This run uses the ASAP7 PDK with modified .lib files. The gates' delay, capacitance and power values were changed, so the results differ from those of the original ASAP7. The other PDK files (.lef, .gds, wire RC) are unchanged.

`src/rtl/vtx_pkg.sv`:
```
// Shared types for the vertex transform path.
//   fp16_t        : raw IEEE half-precision word, never interpreted by the controller
//   vec4_t        : x,y,z,w vertex, lane i = element i
//   mat4_t        : row-major 4x4 matrix, element (r,c) at index r*4+c
//   xform_state_t : sequencer states of vertex_xform_ctrl
package vtx_pkg;

    typedef logic [15:0] fp16_t;
    typedef fp16_t [3:0] vec4_t;
    typedef fp16_t [15:0] mat4_t;

    localparam fp16_t FP16_ONE = 16'h3C00;

    typedef enum logic [1:0] {
        IDLE,
        READY,
        COMPUTE,
        HOLD
    } xform_state_t;

endpackage

```
`src/rtl/lat_counter.sv`:
```
// Loadable down-counter with a zero flag, used to time the shared multiplier latency.
//   clk_i      : clock, rising edge
//   rst_ni     : asynchronous active-low reset, clears the count to 0
//   load_i     : load load_val_i this cycle (wins over dec_i)
//   load_val_i : value to load
//   dec_i      : decrement this cycle; saturates at 0
//   zero_o     : count is zero
module lat_counter #(
    parameter int unsigned WIDTH = 3
) (
    input  logic             clk_i,
    input  logic             rst_ni,
    input  logic             load_i,
    input  logic [WIDTH-1:0] load_val_i,
    input  logic             dec_i,
    output logic             zero_o
);

    logic [WIDTH-1:0] cnt_q, cnt_d;

    always_comb begin
        cnt_d = cnt_q;
        if (load_i) begin
            cnt_d = load_val_i;
        end else if (dec_i && (cnt_q != '0)) begin
            cnt_d = cnt_q - WIDTH'(1);
        end
    end

    always_ff @(posedge clk_i or negedge rst_ni) begin
        if (!rst_ni) begin
            cnt_q <= '0;
        end else begin
            cnt_q <= cnt_d;
        end
    end

    assign zero_o = (cnt_q == '0);

endmodule

```
`src/rtl/vertex_xform_ctrl.sv`:
```
// Sequencer sharing one 4x4 fp16 matmul across a vertex stream.
// Holds the active matrix, issues one vertex at a time, waits the multiplier
// latency, then presents the captured result on a valid/ready port.
//   clk, rst              : clock (rising edge), asynchronous active-low reset
//   mat_valid/ready/data  : matrix load handshake (row-major 4x4)
//   vtx_valid/ready/data  : input vertex handshake
//   res_valid/ready/data  : transformed vertex handshake
//   mm_a, mm_b, mm_x      : operands to / result from the matmul instance
//   busy                  : vertex in flight (COMPUTE or HOLD)
//   vtx_count             : delivered results, wraps modulo 2^CNT_W
module vertex_xform_ctrl
    import vtx_pkg::*;
#(
    parameter int unsigned LATENCY = 6,
    parameter int unsigned CNT_W   = 16
) (
    input  logic             clk,
    input  logic             rst,
    input  logic             mat_valid,
    output logic             mat_ready,
    input  mat4_t            mat_data,
    input  logic             vtx_valid,
    output logic             vtx_ready,
    input  vec4_t            vtx_data,
    output logic             res_valid,
    input  logic             res_ready,
    output vec4_t            res_data,
    output mat4_t            mm_a,
    output vec4_t            mm_b,
    input  vec4_t            mm_x,
    output logic             busy,
    output logic [CNT_W-1:0] vtx_count
);

    localparam int unsigned     LatW    = $clog2(LATENCY + 1);
    // Loaded at accept; capture happens on the edge that sees zero, i.e.
    // LATENCY edges after the accept edge.
    localparam logic [LatW-1:0] LatLoad = LatW'(LATENCY - 1);

    xform_state_t     state_q, state_d;
    mat4_t            mm_a_q, mm_a_d;
    vec4_t            mm_b_q, mm_b_d;
    vec4_t            res_data_q, res_data_d;
    logic             res_valid_q, res_valid_d;
    logic [CNT_W-1:0] vtx_count_q, vtx_count_d;

    logic cnt_load, cnt_dec, cnt_zero;
    logic mat_load, vtx_accept;

    lat_counter #(
        .WIDTH (LatW)
    ) u_lat_counter (
        .clk_i      (clk),
        .rst_ni     (rst),
        .load_i     (cnt_load),
        .load_val_i (LatLoad),
        .dec_i      (cnt_dec),
        .zero_o     (cnt_zero)
    );

    // Handshake qualifiers decoded straight from the state register.
    assign mat_ready  = (state_q == IDLE) || (state_q == READY);
    assign vtx_ready  = (state_q == READY) && !mat_valid;
    assign busy       = (state_q == COMPUTE) || (state_q == HOLD);
    assign mat_load   = mat_valid && mat_ready;
    assign vtx_accept = vtx_valid && vtx_ready;

    always_comb begin
        state_d     = state_q;
        mm_a_d      = mm_a_q;
        mm_b_d      = mm_b_q;
        res_data_d  = res_data_q;
        res_valid_d = res_valid_q;
        vtx_count_d = vtx_count_q;
        cnt_load    = 1'b0;
        cnt_dec     = 1'b0;

        case (state_q)
            IDLE: begin
                if (mat_load) begin
                    mm_a_d  = mat_data;
                    state_d = READY;
                end
            end
            READY: begin
                // vtx_ready already excludes mat_valid, so a matrix always wins.
                if (mat_load) begin
                    mm_a_d = mat_data;
                end else if (vtx_accept) begin
                    mm_b_d   = vtx_data;
                    cnt_load = 1'b1;
                    state_d  = COMPUTE;
                end
            end
            COMPUTE: begin
                if (cnt_zero) begin
                    res_data_d  = mm_x;
                    res_valid_d = 1'b1;
                    state_d     = HOLD;
                end else begin
                    cnt_dec = 1'b1;
                end
            end
            HOLD: begin
                if (res_ready) begin
                    res_valid_d = 1'b0;
                    vtx_count_d = vtx_count_q + CNT_W'(1);
                    state_d     = READY;
                end
            end
            default: begin
                state_d = IDLE;
            end
        endcase
    end

    always_ff @(posedge clk or negedge rst) begin
        if (!rst) begin
            state_q     <= IDLE;
            mm_a_q      <= '0;
            mm_b_q      <= '0;
            res_data_q  <= '0;
            res_valid_q <= 1'b0;
            vtx_count_q <= '0;
        end else begin
            state_q     <= state_d;
            mm_a_q      <= mm_a_d;
            mm_b_q      <= mm_b_d;
            res_data_q  <= res_data_d;
            res_valid_q <= res_valid_d;
            vtx_count_q <= vtx_count_d;
        end
    end

    assign mm_a      = mm_a_q;
    assign mm_b      = mm_b_q;
    assign res_data  = res_data_q;
    assign res_valid = res_valid_q;
    assign vtx_count = vtx_count_q;

endmodule
```
`config.mk`:
```
export PLATFORM = asap7
export DESIGN_NAME = vertex_xform_ctrl
export DESIGN_NICKNAME = d
export VERILOG_FILES = /design/src/rtl/vtx_pkg.sv /design/src/rtl/lat_counter.sv /design/src/rtl/vertex_xform_ctrl.sv
export SDC_FILE = /design/constraint.sdc
export NUM_CORES = 1
export LEC_CHECK = 0
export ABC_CLOCK_PERIOD_IN_PS = 608
export BUFFER_PORTS_ARGS = -buffer_cell BUFx2_ASAP7_75t_R
export CORE_MARGIN = 2
export CORE_UTILIZATION = 30
export CORNER = TC
export CTS_CLUSTER_SIZE = 12
export DETAILED_ROUTE_END_ITERATION = 8
export HOLD_SLACK_MARGIN = 10.0
export PLACE_DENSITY_LB_ADDON = 0.08
export SLEW_MARGIN = 20
export SYNTH_ARGS = -nofsm -noshare
export SYNTH_HDL_FRONTEND = slang
export SYNTH_SLANG_ARGS = --single-unit
export TC_NLDM_LIB_FILES = /design/modified/asap7sc7p5t_AO_RVT_TT_nldm_211120.lib /design/modified/asap7sc7p5t_INVBUF_RVT_TT_nldm_220122.lib /design/modified/asap7sc7p5t_OA_RVT_TT_nldm_211120.lib /design/modified/asap7sc7p5t_SIMPLE_RVT_TT_nldm_211120.lib /design/modified/asap7sc7p5t_SEQ_RVT_TT_nldm_220123.lib
```
`constraint.sdc`:
```
# times in ps, capacitances in fF
create_clock -name clk -period 608 [get_ports clk]
set_input_delay 91.2 -clock clk [delete_from_list [all_inputs] [get_ports clk]]
set_output_delay 91.2 -clock clk [all_outputs]
set_load 1 [all_outputs]
```
`asap7_excerpts/config.mk`:
```
# Excerpt of asap7/config.mk
# A value set with ?= is a default, which the design's own settings replace.
export DONT_USE_CELLS          = *x1p*_ASAP7* *xp*_ASAP7*
export DONT_USE_CELLS          += SDF* ICG*
export IO_PLACER_H             ?= M4
export IO_PLACER_V             ?= M5
export PLACE_DENSITY ?= 0.60
export MIN_ROUTING_LAYER       ?= M2
export MIN_CLK_ROUTING_LAYER   ?= M4
export MAX_ROUTING_LAYER       ?= M7
```
`asap7_excerpts/tech.lef`:
```
# Excerpt of asap7/lef/asap7_tech_1x_201209.lef
LAYER M2
  TYPE ROUTING ;
  DIRECTION HORIZONTAL ;
  WIDTH 0.018 ;
  PITCH 0.045 0.036 ;
END M2
LAYER M3
  TYPE ROUTING ;
  DIRECTION VERTICAL ;
  PITCH 0.036 ;
  WIDTH 0.018 ;
END M3
LAYER M4
  TYPE ROUTING ;
  DIRECTION HORIZONTAL ;
  PITCH 0.048 ;
  WIDTH 0.024 ;
END M4
LAYER M5
  TYPE ROUTING ;
  DIRECTION VERTICAL ;
  PITCH 0.048 ;
  WIDTH 0.024 ;
END M5
LAYER M6
  TYPE ROUTING ;
  DIRECTION HORIZONTAL ;
  PITCH 0.064 ;
  WIDTH 0.032 ;
END M6
LAYER M7
  TYPE ROUTING ;
  DIRECTION VERTICAL ;
  PITCH 0.064 ;
  WIDTH 0.032 ;
  TYPE ROUTING ;
  DIRECTION VERTICAL ;
END M7
# Excerpt of asap7/lef/asap7sc7p5t_28_R_1x_220121a.lef
SITE asap7sc7p5t
  CLASS CORE ;
  SIZE 0.054 BY 0.270 ;
END asap7sc7p5t
```
`asap7_excerpts/setRC.tcl`:
```
# Excerpt of asap7/setRC.tcl
# kohm/um and fF/um, for estimates until the routed wires are extracted.
set_layer_rc -layer M2 -resistance 4.62311E-02 -capacitance 1.84542E-01
set_layer_rc -layer M3 -resistance 3.63251E-02 -capacitance 1.53955E-01
set_layer_rc -layer M4 -resistance 2.03083E-02 -capacitance 1.89434E-01
set_layer_rc -layer M5 -resistance 1.93005E-02 -capacitance 1.71593E-01
set_layer_rc -layer M6 -resistance 1.18619E-02 -capacitance 1.76146E-01
set_layer_rc -layer M7 -resistance 1.25311E-02 -capacitance 1.47030E-01
set_wire_rc -signal -resistance 3.23151E-02 -capacitance 1.73323E-01
set_wire_rc -clock -resistance 5.13971E-02 -capacitance 1.44549E-01
```
`asap7_excerpts/modified/cells.lib`:
```
/* Modified .lib (not the original ASAP7 values) */
/* Excerpt of the modified library that the flow read. Cells: for some kinds of gate, the type with
   the most instances after synthesis (run 1). Some cells of the worst setup path after synthesis
   (run 1) are included. Some of that path's arcs have their delay table, with only the index points
   near the path's slews and loads. Where several tables fit an arc's edges, the slowest sets its
   delay; tables that set no delay on this path are left out. Further tables are examples, with
   their first few index points only. Units and nominal conditions, the same in each file, are given
   once. Other cells, attributes and tables are omitted. */
/* /design/modified/asap7sc7p5t_AO_RVT_TT_nldm_211120.lib (modified) */
library (asap7sc7p5t_AO_RVT_TT_nldm_211120) {
  delay_model : table_lookup;
  capacitive_load_unit (1,ff);
  leakage_power_unit : "1pW";
  time_unit : "1ps";
  voltage_unit : "1V";
  nom_voltage : 0.7;
  lu_table_template (delay_template_7x7_x1) {
    variable_1 : input_net_transition;
    variable_2 : total_output_net_capacitance;
  }
  power_lut_template (power_template_7x7_x1) {
    variable_1 : input_transition_time;
    variable_2 : total_output_net_capacitance;
  }
  cell (AO21x1_ASAP7_75t_R) {
    area : 0.08748;
    leakage_power () {
      value : 151.666;
    }
    pin (Y) {
      direction : output;
      function : "(A1 * A2) + (B)";
      timing () {
        related_pin : "A1";
        timing_sense : positive_unate;
        timing_type : combinational;
        cell_rise (delay_template_7x7_x1) {
          index_1 ("5, 10");
          index_2 ("0.72, 1.44, 2.88");
          values ( \
            "21.3722, 25.567, 33.1894", \
            "22.7923, 26.9851, 34.6005" \
          );
        }
      }
      internal_power () {
        related_pin : "B";
        when : "(!A1 * !A2)";
        rise_power (power_template_7x7_x1) {
          index_1 ("5, 10, 20");
          index_2 ("0.72, 1.44, 2.88");
          values ( \
            "0.125329, 0.130356, 0.134472", \
            "0.120171, 0.124914, 0.129181", \
            "0.115117, 0.119114, 0.124498" \
          );
        }
      }
    }
    pin (A1) {
      direction : input;
      capacitance : 0.4337;
    }
    pin (A2) {
      direction : input;
      capacitance : 0.444616;
    }
    pin (B) {
      direction : input;
      capacitance : 0.445175;
    }
  }
}
/* /design/modified/asap7sc7p5t_INVBUF_RVT_TT_nldm_220122.lib (modified) */
library (asap7sc7p5t_INVBUF_RVT_TT_nldm_211120) {
  lu_table_template (delay_template_7x7_x1) {
    variable_1 : input_net_transition;
    variable_2 : total_output_net_capacitance;
  }
  cell (BUFx2_ASAP7_75t_R) {
    area : 0.0729;
    leakage_power () {
      value : 133.697;
    }
    pin (Y) {
      direction : output;
      function : "A";
    }
    pin (A) {
      direction : input;
      capacitance : 0.534279;
    }
  }
  cell (BUFx3_ASAP7_75t_R) {
    area : 0.08748;
    pin (Y) {
      direction : output;
      function : "A";
      timing () {
        related_pin : "A";
        timing_sense : positive_unate;
        timing_type : combinational;
        cell_fall (delay_template_7x7_x1) {
          index_1 ("10, 20, 40");
          index_2 ("2.88, 5.76");
          values ( \
            "23.6514, 27.9721", \
            "27.8719, 32.1687", \
            "35.1412, 39.5806" \
          );
        }
      }
    }
    pin (A) {
      direction : input;
      capacitance : 0.62959;
    }
  }
  cell (INVx1_ASAP7_75t_R) {
    area : 0.04374;
    leakage_power () {
      value : 68.5528;
    }
    pin (Y) {
      direction : output;
      function : "!A";
      timing () {
        related_pin : "A";
        timing_sense : negative_unate;
        timing_type : combinational;
        cell_rise (delay_template_7x7_x1) {
          index_1 ("5, 10, 20");
          index_2 ("0.72, 1.44, 2.88");
          values ( \
            "6.49272, 9.25077, 14.641", \
            "8.1774, 10.9189, 16.2741", \
            "10.8976, 14.3525, 19.8947" \
          );
        }
      }
    }
    pin (A) {
      direction : input;
      capacitance : 0.508341;
    }
  }
}
/* /design/modified/asap7sc7p5t_OA_RVT_TT_nldm_211120.lib (modified) */
library (asap7sc7p5t_OA_RVT_TT_nldm_211120) {
  lu_table_template (delay_template_7x7_x1) {
    variable_1 : input_net_transition;
    variable_2 : total_output_net_capacitance;
  }
  cell (OAI21x1_ASAP7_75t_R) {
    area : 0.11664;
    leakage_power () {
      value : 169.503;
    }
    pin (Y) {
      direction : output;
      function : "(!A1 * !A2) + (!B)";
      timing () {
        related_pin : "A1";
        timing_sense : negative_unate;
        timing_type : combinational;
        cell_rise (delay_template_7x7_x1) {
          index_1 ("5, 10");
          index_2 ("0.72, 1.44, 2.88");
          values ( \
            "15.9107, 20.2994, 29.0093", \
            "18.2468, 22.6796, 31.4445" \
          );
        }
      }
    }
    pin (A1) {
      direction : input;
      capacitance : 0.912168;
    }
    pin (A2) {
      direction : input;
      capacitance : 0.781048;
    }
    pin (B) {
      direction : input;
      capacitance : 1.02557;
    }
  }
}
/* /design/modified/asap7sc7p5t_SIMPLE_RVT_TT_nldm_211120.lib (modified) */
library (asap7sc7p5t_SIMPLE_RVT_TT_nldm_211120) {
  lu_table_template (delay_template_7x7_x1) {
    variable_1 : input_net_transition;
    variable_2 : total_output_net_capacitance;
  }
  power_lut_template (power_template_7x7_x1) {
    variable_1 : input_transition_time;
    variable_2 : total_output_net_capacitance;
  }
  cell (AND3x1_ASAP7_75t_R) {
    area : 0.08748;
    leakage_power () {
      value : 127.965;
    }
    pin (Y) {
      direction : output;
      function : "(A * B * C)";
      timing () {
        related_pin : "A";
        timing_sense : positive_unate;
        timing_type : combinational;
        cell_rise (delay_template_7x7_x1) {
          index_1 ("5, 10");
          index_2 ("0.72, 1.44, 2.88");
          values ( \
            "22.5603, 26.4562, 33.1188", \
            "23.895, 27.8396, 34.4257" \
          );
        }
      }
      internal_power () {
        related_pin : "C";
        rise_power (power_template_7x7_x1) {
          index_1 ("5, 10");
          index_2 ("0.72, 1.44, 2.88");
          values ( \
            "0.0673049, 0.0702408, 0.0733964", \
            "0.0650916, 0.067893, 0.0710675" \
          );
        }
      }
    }
    pin (A) {
      direction : input;
      capacitance : 0.589755;
    }
    pin (B) {
      direction : input;
      capacitance : 0.553015;
    }
    pin (C) {
      direction : input;
      capacitance : 0.55229;
    }
  }
  cell (NAND2x1_ASAP7_75t_R) {
    area : 0.08748;
    leakage_power () {
      value : 180.646;
    }
    pin (Y) {
      direction : output;
      function : "(!A) + (!B)";
      timing () {
        related_pin : "A";
        timing_sense : negative_unate;
        timing_type : combinational;
        cell_rise (delay_template_7x7_x1) {
          index_1 ("5, 10");
          index_2 ("0.72, 1.44, 2.88");
          values ( \
            "14.943, 19.2115, 27.5368", \
            "17.4132, 21.8218, 30.1193" \
          );
        }
      }
    }
    pin (A) {
      direction : input;
      capacitance : 0.871361;
    }
    pin (B) {
      direction : input;
      capacitance : 0.871491;
    }
  }
  cell (NOR2x1_ASAP7_75t_R) {
    area : 0.08748;
    leakage_power () {
      value : 137.866;
    }
    pin (Y) {
      direction : output;
      function : "(!A * !B)";
      timing () {
        related_pin : "A";
        timing_sense : negative_unate;
        timing_type : combinational;
        cell_rise (delay_template_7x7_x1) {
          index_1 ("5, 10, 20");
          index_2 ("0.72, 1.44, 2.88");
          values ( \
            "9.78094, 12.7377, 18.5626", \
            "11.3655, 14.3456, 20.2008", \
            "13.8814, 17.1975, 23.0841" \
          );
        }
      }
    }
    pin (A) {
      direction : input;
      capacitance : 0.771047;
    }
    pin (B) {
      direction : input;
      capacitance : 0.783229;
    }
  }
  cell (OR3x1_ASAP7_75t_R) {
    area : 0.08748;
    leakage_power () {
      value : 143.24;
    }
    pin (Y) {
      direction : output;
      function : "(A) + (B) + (C)";
      timing () {
        related_pin : "A";
        timing_sense : positive_unate;
        timing_type : combinational;
        cell_fall (delay_template_7x7_x1) {
          index_1 ("40, 80, 160");
          index_2 ("0.72, 1.44, 2.88");
          values ( \
            "58.3126, 64.4017, 74.3247", \
            "71.8719, 78.1057, 88.3092", \
            "91.3807, 98.0253, 108.54" \
          );
        }
      }
    }
    pin (A) {
      direction : input;
      capacitance : 0.609254;
    }
    pin (B) {
      direction : input;
      capacitance : 0.569654;
    }
    pin (C) {
      direction : input;
      capacitance : 0.569948;
    }
  }
  cell (OR4x1_ASAP7_75t_R) {
    area : 0.10206;
    pin (Y) {
      direction : output;
      function : "(A) + (B) + (C) + (D)";
      timing () {
        related_pin : "D";
        timing_sense : positive_unate;
        timing_type : combinational;
        cell_fall (delay_template_7x7_x1) {
          index_1 ("20, 40");
          index_2 ("0.72, 1.44, 2.88");
          values ( \
            "65.6513, 72.4226, 83.374", \
            "71.3156, 78.0671, 88.9631" \
          );
        }
      }
    }
    pin (A) {
      direction : input;
      capacitance : 0.61406;
    }
    pin (B) {
      direction : input;
      capacitance : 0.568411;
    }
    pin (C) {
      direction : input;
      capacitance : 0.56421;
    }
    pin (D) {
      direction : input;
      capacitance : 0.584249;
    }
  }
  cell (OR5x1_ASAP7_75t_R) {
    area : 0.11664;
    pin (Y) {
      direction : output;
      function : "(A) + (B) + (C) + (D) + (E)";
      timing () {
        related_pin : "E";
        timing_sense : positive_unate;
        timing_type : combinational;
        cell_fall (delay_template_7x7_x1) {
          index_1 ("5, 10, 20");
          index_2 ("0.72, 1.44");
          values ( \
            "75.4108, 82.9764", \
            "77.24, 84.7447", \
            "80.3686, 87.8819" \
          );
        }
      }
    }
    pin (A) {
      direction : input;
      capacitance : 0.532161;
    }
    pin (B) {
      direction : input;
      capacitance : 0.483757;
    }
    pin (C) {
      direction : input;
      capacitance : 0.482046;
    }
    pin (D) {
      direction : input;
      capacitance : 0.482695;
    }
    pin (E) {
      direction : input;
      capacitance : 0.521122;
    }
  }
  cell (TIEHIx1_ASAP7_75t_R) {
    area : 0.04374;
    leakage_power () {
      value : 1.35909;
    }
    pin (H) {
      direction : output;
      function : "1";
    }
  }
  cell (XNOR2x1_ASAP7_75t_R) {
    area : 0.17496;
    pin (Y) {
      direction : output;
      function : "(A * B) + (!A * !B)";
      timing () {
        related_pin : "B";
        timing_sense : negative_unate;
        timing_type : combinational;
        when : "!A";
        cell_rise (delay_template_7x7_x1) {
          index_1 ("20, 40");
          index_2 ("0.72, 1.44");
          values ( \
            "20.8201, 25.4771", \
            "26.1429, 31.6741" \
          );
        }
      }
    }
    pin (A) {
      direction : input;
      capacitance : 1.32202;
    }
    pin (B) {
      direction : input;
      capacitance : 1.31922;
    }
  }
  cell (XNOR2x2_ASAP7_75t_R) {
    area : 0.16038;
    leakage_power () {
      value : 314.594;
    }
    pin (Y) {
      direction : output;
      function : "(A * B) + (!A * !B)";
    }
    pin (A) {
      direction : input;
      capacitance : 0.84621;
    }
    pin (B) {
      direction : input;
      capacitance : 0.818103;
    }
  }
}
/* /design/modified/asap7sc7p5t_SEQ_RVT_TT_nldm_220123.lib (modified) */
library (asap7sc7p5t_SEQ_RVT_TT_nldm_220123) {
  lu_table_template (delay_template_7x7) {
    variable_1 : input_net_transition;
    variable_2 : total_output_net_capacitance;
  }
  power_lut_template (passive_power_template_7x1) {
    variable_1 : input_transition_time;
  }
  cell (DFFASRHQNx1_ASAP7_75t_R) {
    area : 0.37908;
    leakage_power () {
      value : 372.236;
    }
    pin (QN) {
      direction : output;
      function : "IQN";
      timing () {
        related_pin : "CLK";
        timing_sense : non_unate;
        timing_type : rising_edge;
        cell_fall (delay_template_7x7) {
          index_1 ("5, 10");
          index_2 ("2.88, 5.76");
          values ( \
            "91.4139, 109.678", \
            "93.7657, 112.029" \
          );
        }
      }
    }
    pin (CLK) {
      direction : input;
      capacitance : 0.449012;
      internal_power () {
        when : "(!D * !RESETN * !SETN * !QN)";
        rise_power (passive_power_template_7x1) {
          index_1 ("5, 10");
          values ( \
            "0.234972, 0.232415" \
          );
        }
      }
    }
    pin (D) {
      direction : input;
      capacitance : 0.544829;
    }
    pin (RESETN) {
      direction : input;
      capacitance : 0.717596;
    }
    pin (SETN) {
      direction : input;
      capacitance : 1.04707;
    }
    ff (IQN,IQNN) {
      clear : "!SETN";
      clocked_on : "CLK";
      next_state : "!D";
      preset : "!RESETN";
    }
  }
}
```
The following results are with the modified .lib, not the original.
# Cells and area after synthesis (run 1), for the excerpt's cell types
# synth_cells_by_type
cell_type,n,total_area_um2
INVx1,408,17.846
DFFASRHQNx1,406,153.906
AO21x1,387,33.855
AND3x1,259,22.657
BUFx2,114,8.311
NOR2x1,64,5.599
XNOR2x2,11,1.764
OR3x1,11,0.962
OR4x1,8,0.816
NAND2x1,5,0.437
OR5x1,4,0.467
OAI21x1,3,0.350
XNOR2x1,2,0.350
BUFx3,1,0.087
TIEHIx1,1,0.044
types not in the excerpt (6),73,6.576
total,1757,254.027

# Slew, load and delay along the worst setup path after synthesis (run 1)
# Ideal clock, no wire load.
# synth_launch
path_kind,register to register
launch_clk_at_ps,0.0
# synth_path_arcs
cell_type,pins,edges,in_slew_ps,load_fF,arc_delay_ps,t_out_ps
DFFASRHQNx1,CLK -> QN,rise -> fall,0.0,3.85,95.2,95.2
OR3x1,A -> Y,fall -> fall,60.3,1.15,68.9,164.2
OR4x1,D -> Y,fall -> fall,26.7,0.63,66.7,230.9
BUFx3,A -> Y,fall -> fall,23.9,5.21,32.8,263.7
OR5x1,E -> Y,fall -> fall,19.0,1.32,86.3,350.0
XNOR2x1,B -> Y,fall -> rise,35.7,0.54,23.7,373.7
# synth_capture
arrival_ps,373.7
t_required_ps,571.9
setup_slack_ps,198.2

The following results are with the modified .lib, not the original.
==> results of run 1 <==
-- worst paths after layout --
check	to	slack (ps)
max in group asynchronous	mm_a[7]	432
hold reg to reg	mm_b[5]	88
setup reg to reg	vtx_count[15]	176
min in group asynchronous	mm_a[238]	20
hold / removal	mm_a[210]	18
setup / recovery	vtx_count[15]	176
-- Yosys cell counts --
library cell and instances:
INVx1 408, DFFASRHQNx1 406, AO21x1 387, AND3x1 259, BUFx2 114, AND2x2 68
NOR2x1 64, OR3x1 11, XNOR2x2 11, OR4x1 8, NAND2x1 5, OR5x1 4
OAI21x1 3, XNOR2x1 2, AND4x1 1, AO22x1 1, AO32x1 1, AOI211x1 1
BUFx3 1, OA21x2 1, TIEHIx1 1
-- through the flow --
| stage | cells | total power (W) |
|---|---|---|
| 6_report | 3291 | 0.00289 |
| 5_1_grt | 3291 | 0.00301 |
| 3_3_place_gp | 3127 | 0.00222 |
| 3_5_place_dp | 3127 | 0.00223 |
| 4_1_cts | 3286 | 0.00291 |
| 2_1_floorplan | 2162 | 0.00175 |
-- flip-flops by register name (all words and copies together), names as in the netlist --
name	count
res_valid	1
u_lat_counter.cnt_q	3
res_data	64
vtx_count	16
mm_b	64
state_q	2
mm_a	256
-- power groups by stage --
| stage | Clock, W | Sequential (W) | Combinational [W] |
|---|---|---|---|
| floorplan | 0 | 0.00108 | 0.000670 |
| global placement | 0 | 0.00110 | 0.00113 |
| detailed placement | 0 | 0.00110 | 0.00113 |
| CTS | 0.000674 | 0.00109 | 0.00115 |
| global route | 0.000700 | 0.00110 | 0.00121 |
| finish | 0.000661 | 0.00108 | 0.00114 |
-- layer usage --
metal	global-route usage, %	routed length, um	vias up
M2	20.3	3220	11600
M5	4.81	774	4
M1	-	-	7565
M6	0	0	0
M7	0	0	-
M3	16.7	3800	1686
M4	6.89	1450	531
-- worst max-delay path, cell delays in order (launching register included) --
cell	delay [ps]
DFFASRHQNx1	96
OR3x1	69
OR4x1	108
OR4x1	84
XNOR2x2	48
-- repair_timing --
| item | CTS | global route |
|---|---|---|
| hold endpoints to repair | 205 | 1 |
| hold buffers | 117 | 1 |
| setup buffers | 0 | 0 |
| setup endpoints to repair | 0 | 0 |
| gates resized for setup | 0 | 0 |
-- cell type report --
cell class | count | area [um^2]
Sequential cell | 406 | 154
Clock buffer | 42 | 12.6
Tap cell | 268 | 7.81
Inverter | 408 | 17.8
Tie cell | 406 | 17.8
Multi-Input combinational cell | 827 | 73.8
Timing Repair Buffer | 934 | 71.2
Fill cell | 4505 | 483
-- cell families after synthesis --
family	count (synthesis)	share of synthesized area, %
other	1	0.0172
DFF	406	60.6
buffers and inverters	523	10.3
and+or+nand+nor	420	14.6
AOI/OAI and AO/OA	394	13.7
xor gates and xnor gates	13	0.832
==> reports/qor.yml, run 1 <==
overflow: 0
crit_fanout: 8
num_vias: 21400
ys_ff_latch: 406
synthDistinctLibCells: 21
endpoint_kind: "register"
worstPathArrival_ps: 514
viasPerCell: 6.50
gp_congestion: 0.585
power_density_mw_per_mm2: 8130
r2r_cells: 4
cts_sinks: 406
first_iter_violations: 465
finalMaxSlewViolations: 0
fin_nets: 3411
hp-start: "mat_data[210]"
yosysWarnings: 1
fin_crit_sh_pct: 71.0
core_um2: 838
vdd_drop_max_mv: 2.43
swShare_pct: 33.8
rsz0062_at_grt: "false"
syn_area_um2: 254
intPower_w: 0.00191
syn_inst: 1757
path_class: "reg -> reg"
dpl_cell_area_um2: 332
cts_made_buffers: 39
clockBufferDepth: 3
cap_violations: 0
startpoint_type: "register"
worst_pin_slew_ps: 197
tns_ps: 0
grt_max_degree: 153
grt_pass1_wl_um: 13100
die_h_um: 33.1
layout_commonest_cell: "BUFx2"
hold_viol_final: 0
synth.area.top_cells: "DFFASRHQNx1 61%, AO21x1 13%, AND3x1 8.9%"
p_sw_w: 0.000974
r2r-start: "vtx_count[0]"
final_cell_mix: "908 x BUFx2, 408 x INVx1, 406 x DFFASRHQNx1, 406 x TIEHIx1, 387 x AO21x1"
die_area_mm2: 0.00110
place_ws_ps: 177
wl_per_cell_um: 2.81
ant_nets: 0
die_w_um: 33.1
timing.fmax_ghz: 2.32
dr.pass1.iters: 4
fp-row-count: 107
fin_util_pct: 42.4
worst_slack_ps: 176
final_area_um2: 355
io-pin-count: 793
worst_hold_slack_ps: 17.7
setup_violations: 0
power_frac_seq_pct: 37.6
yosys.area.top_type: "DFFASRHQNx1"
yosysTopAreaCellShare_pct: 60.6
p_comb_share_pct: 39.5
port-buffer-count: 792
drive_gt1_share_pct: 34.9
skew_ps: 9.38
status: "completed"
route.detailed.drc: 0
slew_headroom_pct: 38.4
cts_root_buf: "BUFx8"
min_path_type: "in -> reg"
ys_seq_area_share_pct: 60.6
wl_um: 9240
grt.total_usage_pct: 9.72
p_leak_nw: 275
clock_latency_ps: 108
dp_hpwl_um: 6960
hold_depth: 3
avgSynthCellArea_um2: 0.145
required_ps: 690
grt_pass1_vias: 19300
finalCriticalPeriod_ps: 432
diodes: 0
synthToLayoutAreaGrowth_pct: 39.7
critPathLaunch: "vtx_count[0]"
htree_levels: 2
path_clk_slew_ps: 16
cts_tree: "done"
clockPowerShare_pct: 22.9
start_util_pct: 30.3
(Power assumes the default switching activity.)
==> run 2: changes to the inputs <==
--- a/config.mk
+++ b/config.mk
@@ -5,7 +5,7 @@
 export SDC_FILE = /design/constraint.sdc
 export NUM_CORES = 1
 export LEC_CHECK = 0
-export ABC_CLOCK_PERIOD_IN_PS = 608
+export ABC_CLOCK_PERIOD_IN_PS = 360
 export BUFFER_PORTS_ARGS = -buffer_cell BUFx2_ASAP7_75t_R
 export CORE_MARGIN = 2
 export CORE_UTILIZATION = 30
==> constraint.sdc (replaced) <==
# times in ps, capacitances in fF
create_clock -name clk -period 360 [get_ports clk]
set_input_delay 54 -clock clk [delete_from_list [all_inputs] [get_ports clk]]
set_output_delay 54 -clock clk [all_outputs]
set_load 1 [all_outputs]
The following results are with the modified .lib, not the original.
==> reports/qor.yml, run 2 (same netlist as run 1, synthesis figures left out) <==
fillers: 4519
startpoint_type: "register"
core_um2: 838
cap_violations: 0
worst_pin_slew_ps: 222
clockBufferDepth: 3
multiInputGateArea_um2: 73.8
port-buffer-count: 792
die_w_um: 33.1
timing.fmax_ghz: 2.50
wl_per_cell_um: 2.39
tns_ps: -264
endpoint_kind: "register"
status: "finished, violations left"
failed_checks: "setup timing"
die_h_um: 33.1
r2r-start: "state_q[1]"
wl_um: 9780
cts_sinks: 406
worst_slack_ps: -39.8
hp-start: "mat_valid"
grt.total_usage_pct: 10.1
viasPerCell: 6.13
fin_nets: 4208
power_density_mw_per_mm2: 12300
final_cell_mix: "1,651 x BUFx2, 407 x INVx1, 406 x DFFASRHQNx1, 406 x TIEHIx1, 387 x AO21x1"
path_class: "reg -> reg"
layout_commonest_cell: "BUFx2"
fp-row-count: 107
start_util_pct: 30.3
cts_root_buf: "BUFx8"
setup_violations: 11
ant_nets: 0
finalMaxSlewViolations: 0
clock_latency_ps: 109
grt_pass1_vias: 22600
dp.cells: 3166
fin_util_pct: 49.7
htree_levels: 2
p_leak_nw: 338
worst_hold_slack_ps: 17.0
crit_fanout: 7
min_path_type: "in -> reg"
die_area_mm2: 0.00110
fin_crit_sh_pct: 111
num_vias: 25100
hold_viol_final: 0
worstPathArrival_ps: 477
overflow: 0
cts_tree: "done"
vdd_drop_max_mv: 4.09
route.detailed.drc: 0
grt_pass1_wl_um: 13800
largest_reg_flops: 256
skew_ps: 10.2
cts_made_buffers: 39
dp_hpwl_um: 7060
path_clk_slew_ps: 14
stdcell_count: 4088
grt_max_degree: 123
rsz0062_at_grt: "true"
drive_gt1_share_pct: 48.6
required_ps: 437
gp_congestion: 0.581
slew_headroom_pct: 30.7
first_iter_violations: 488
dpl_cell_area_um2: 337
critPathLaunch: "state_q[1]"
io-pin-count: 793
seqCellArea_um2: 154
dr.pass1.iters: 4
final_area_um2: 416
finalCriticalPeriod_ps: 400
diodes: 0
synthToLayoutAreaGrowth_pct: 63.9
==> run 2: changes by cell type in the layout (fill, tap and decap cells not counted), sizes merged <==
cell  change
BUF     +797
==> run 2: layout make-up <==
type / instances / share of cell area (%)
Tap cell: 268 / 1.88
Inverter: 408 / 4.30
Clock buffer: 42 / 3.02
Sequential cell: 406 / 37.0
Multi-Input combinational cell: 827 / 17.7
Timing Repair Buffer: 1731 / 31.8
Tie cell: 406 / 4.26
==> run 2: per-layer routing <==
layer / wire length [um] / global-route usage, %
M6: 0 / 0
M7: 0 / 0
M2: 3330 / 20.5
M5: 688 / 4.60
M3: 4340 / 18.7
M4: 1420 / 6.14
==> run 2: path summary, 6_finish.rpt <==
check / to / slack (ps) / cells after the start
setup reg to reg: vtx_count[13] / -40 / 4
max in group asynchronous: mm_a[22] / 272 / 4
min in group asynchronous: res_data[33] / 19 / 4
hold reg to reg: mm_a[83] / 88 / 2
setup / recovery: vtx_count[13] / -40 / 4
hold / removal: state_q[0] / 17 / 4
==> run 2: power by group <==
| group | switching, W | total (W) | internal [W] |
|---|---|---|---|
| clock | 0.000498 | 0.00112 | 0.000618 |
| sequential | 0.000164 | 0.00182 | 0.00166 |
| combinational | 0.00106 | 0.00217 | 0.00111 |
==> run 2: stage by stage <==
stage	worst slack (ps)	total power [W]
2_1_floorplan	-47.5	0.00296
3_3_place_gp	-43.4	0.00379
3_5_place_dp	-43.5	0.00380
4_1_cts	-39.1	0.00506
5_1_grt	-46.5	0.00533
6_report	-39.8	0.00511
==> run 2: worst max-delay path: stages, from the launching register on <==
cell	delay, ps
DFFASRHQNx1	84
OR3x1	63
OR4x2	99
OR4x1	75
XNOR2x2	48
==> run 2: timing repair <==
action,CTS,global route
hold endpoints to repair,451,139
hold buffers,644,221
setup buffers,3,2
gates cloned,1,9
pin swaps,8,10
endpoints found under the setup margin,77,172
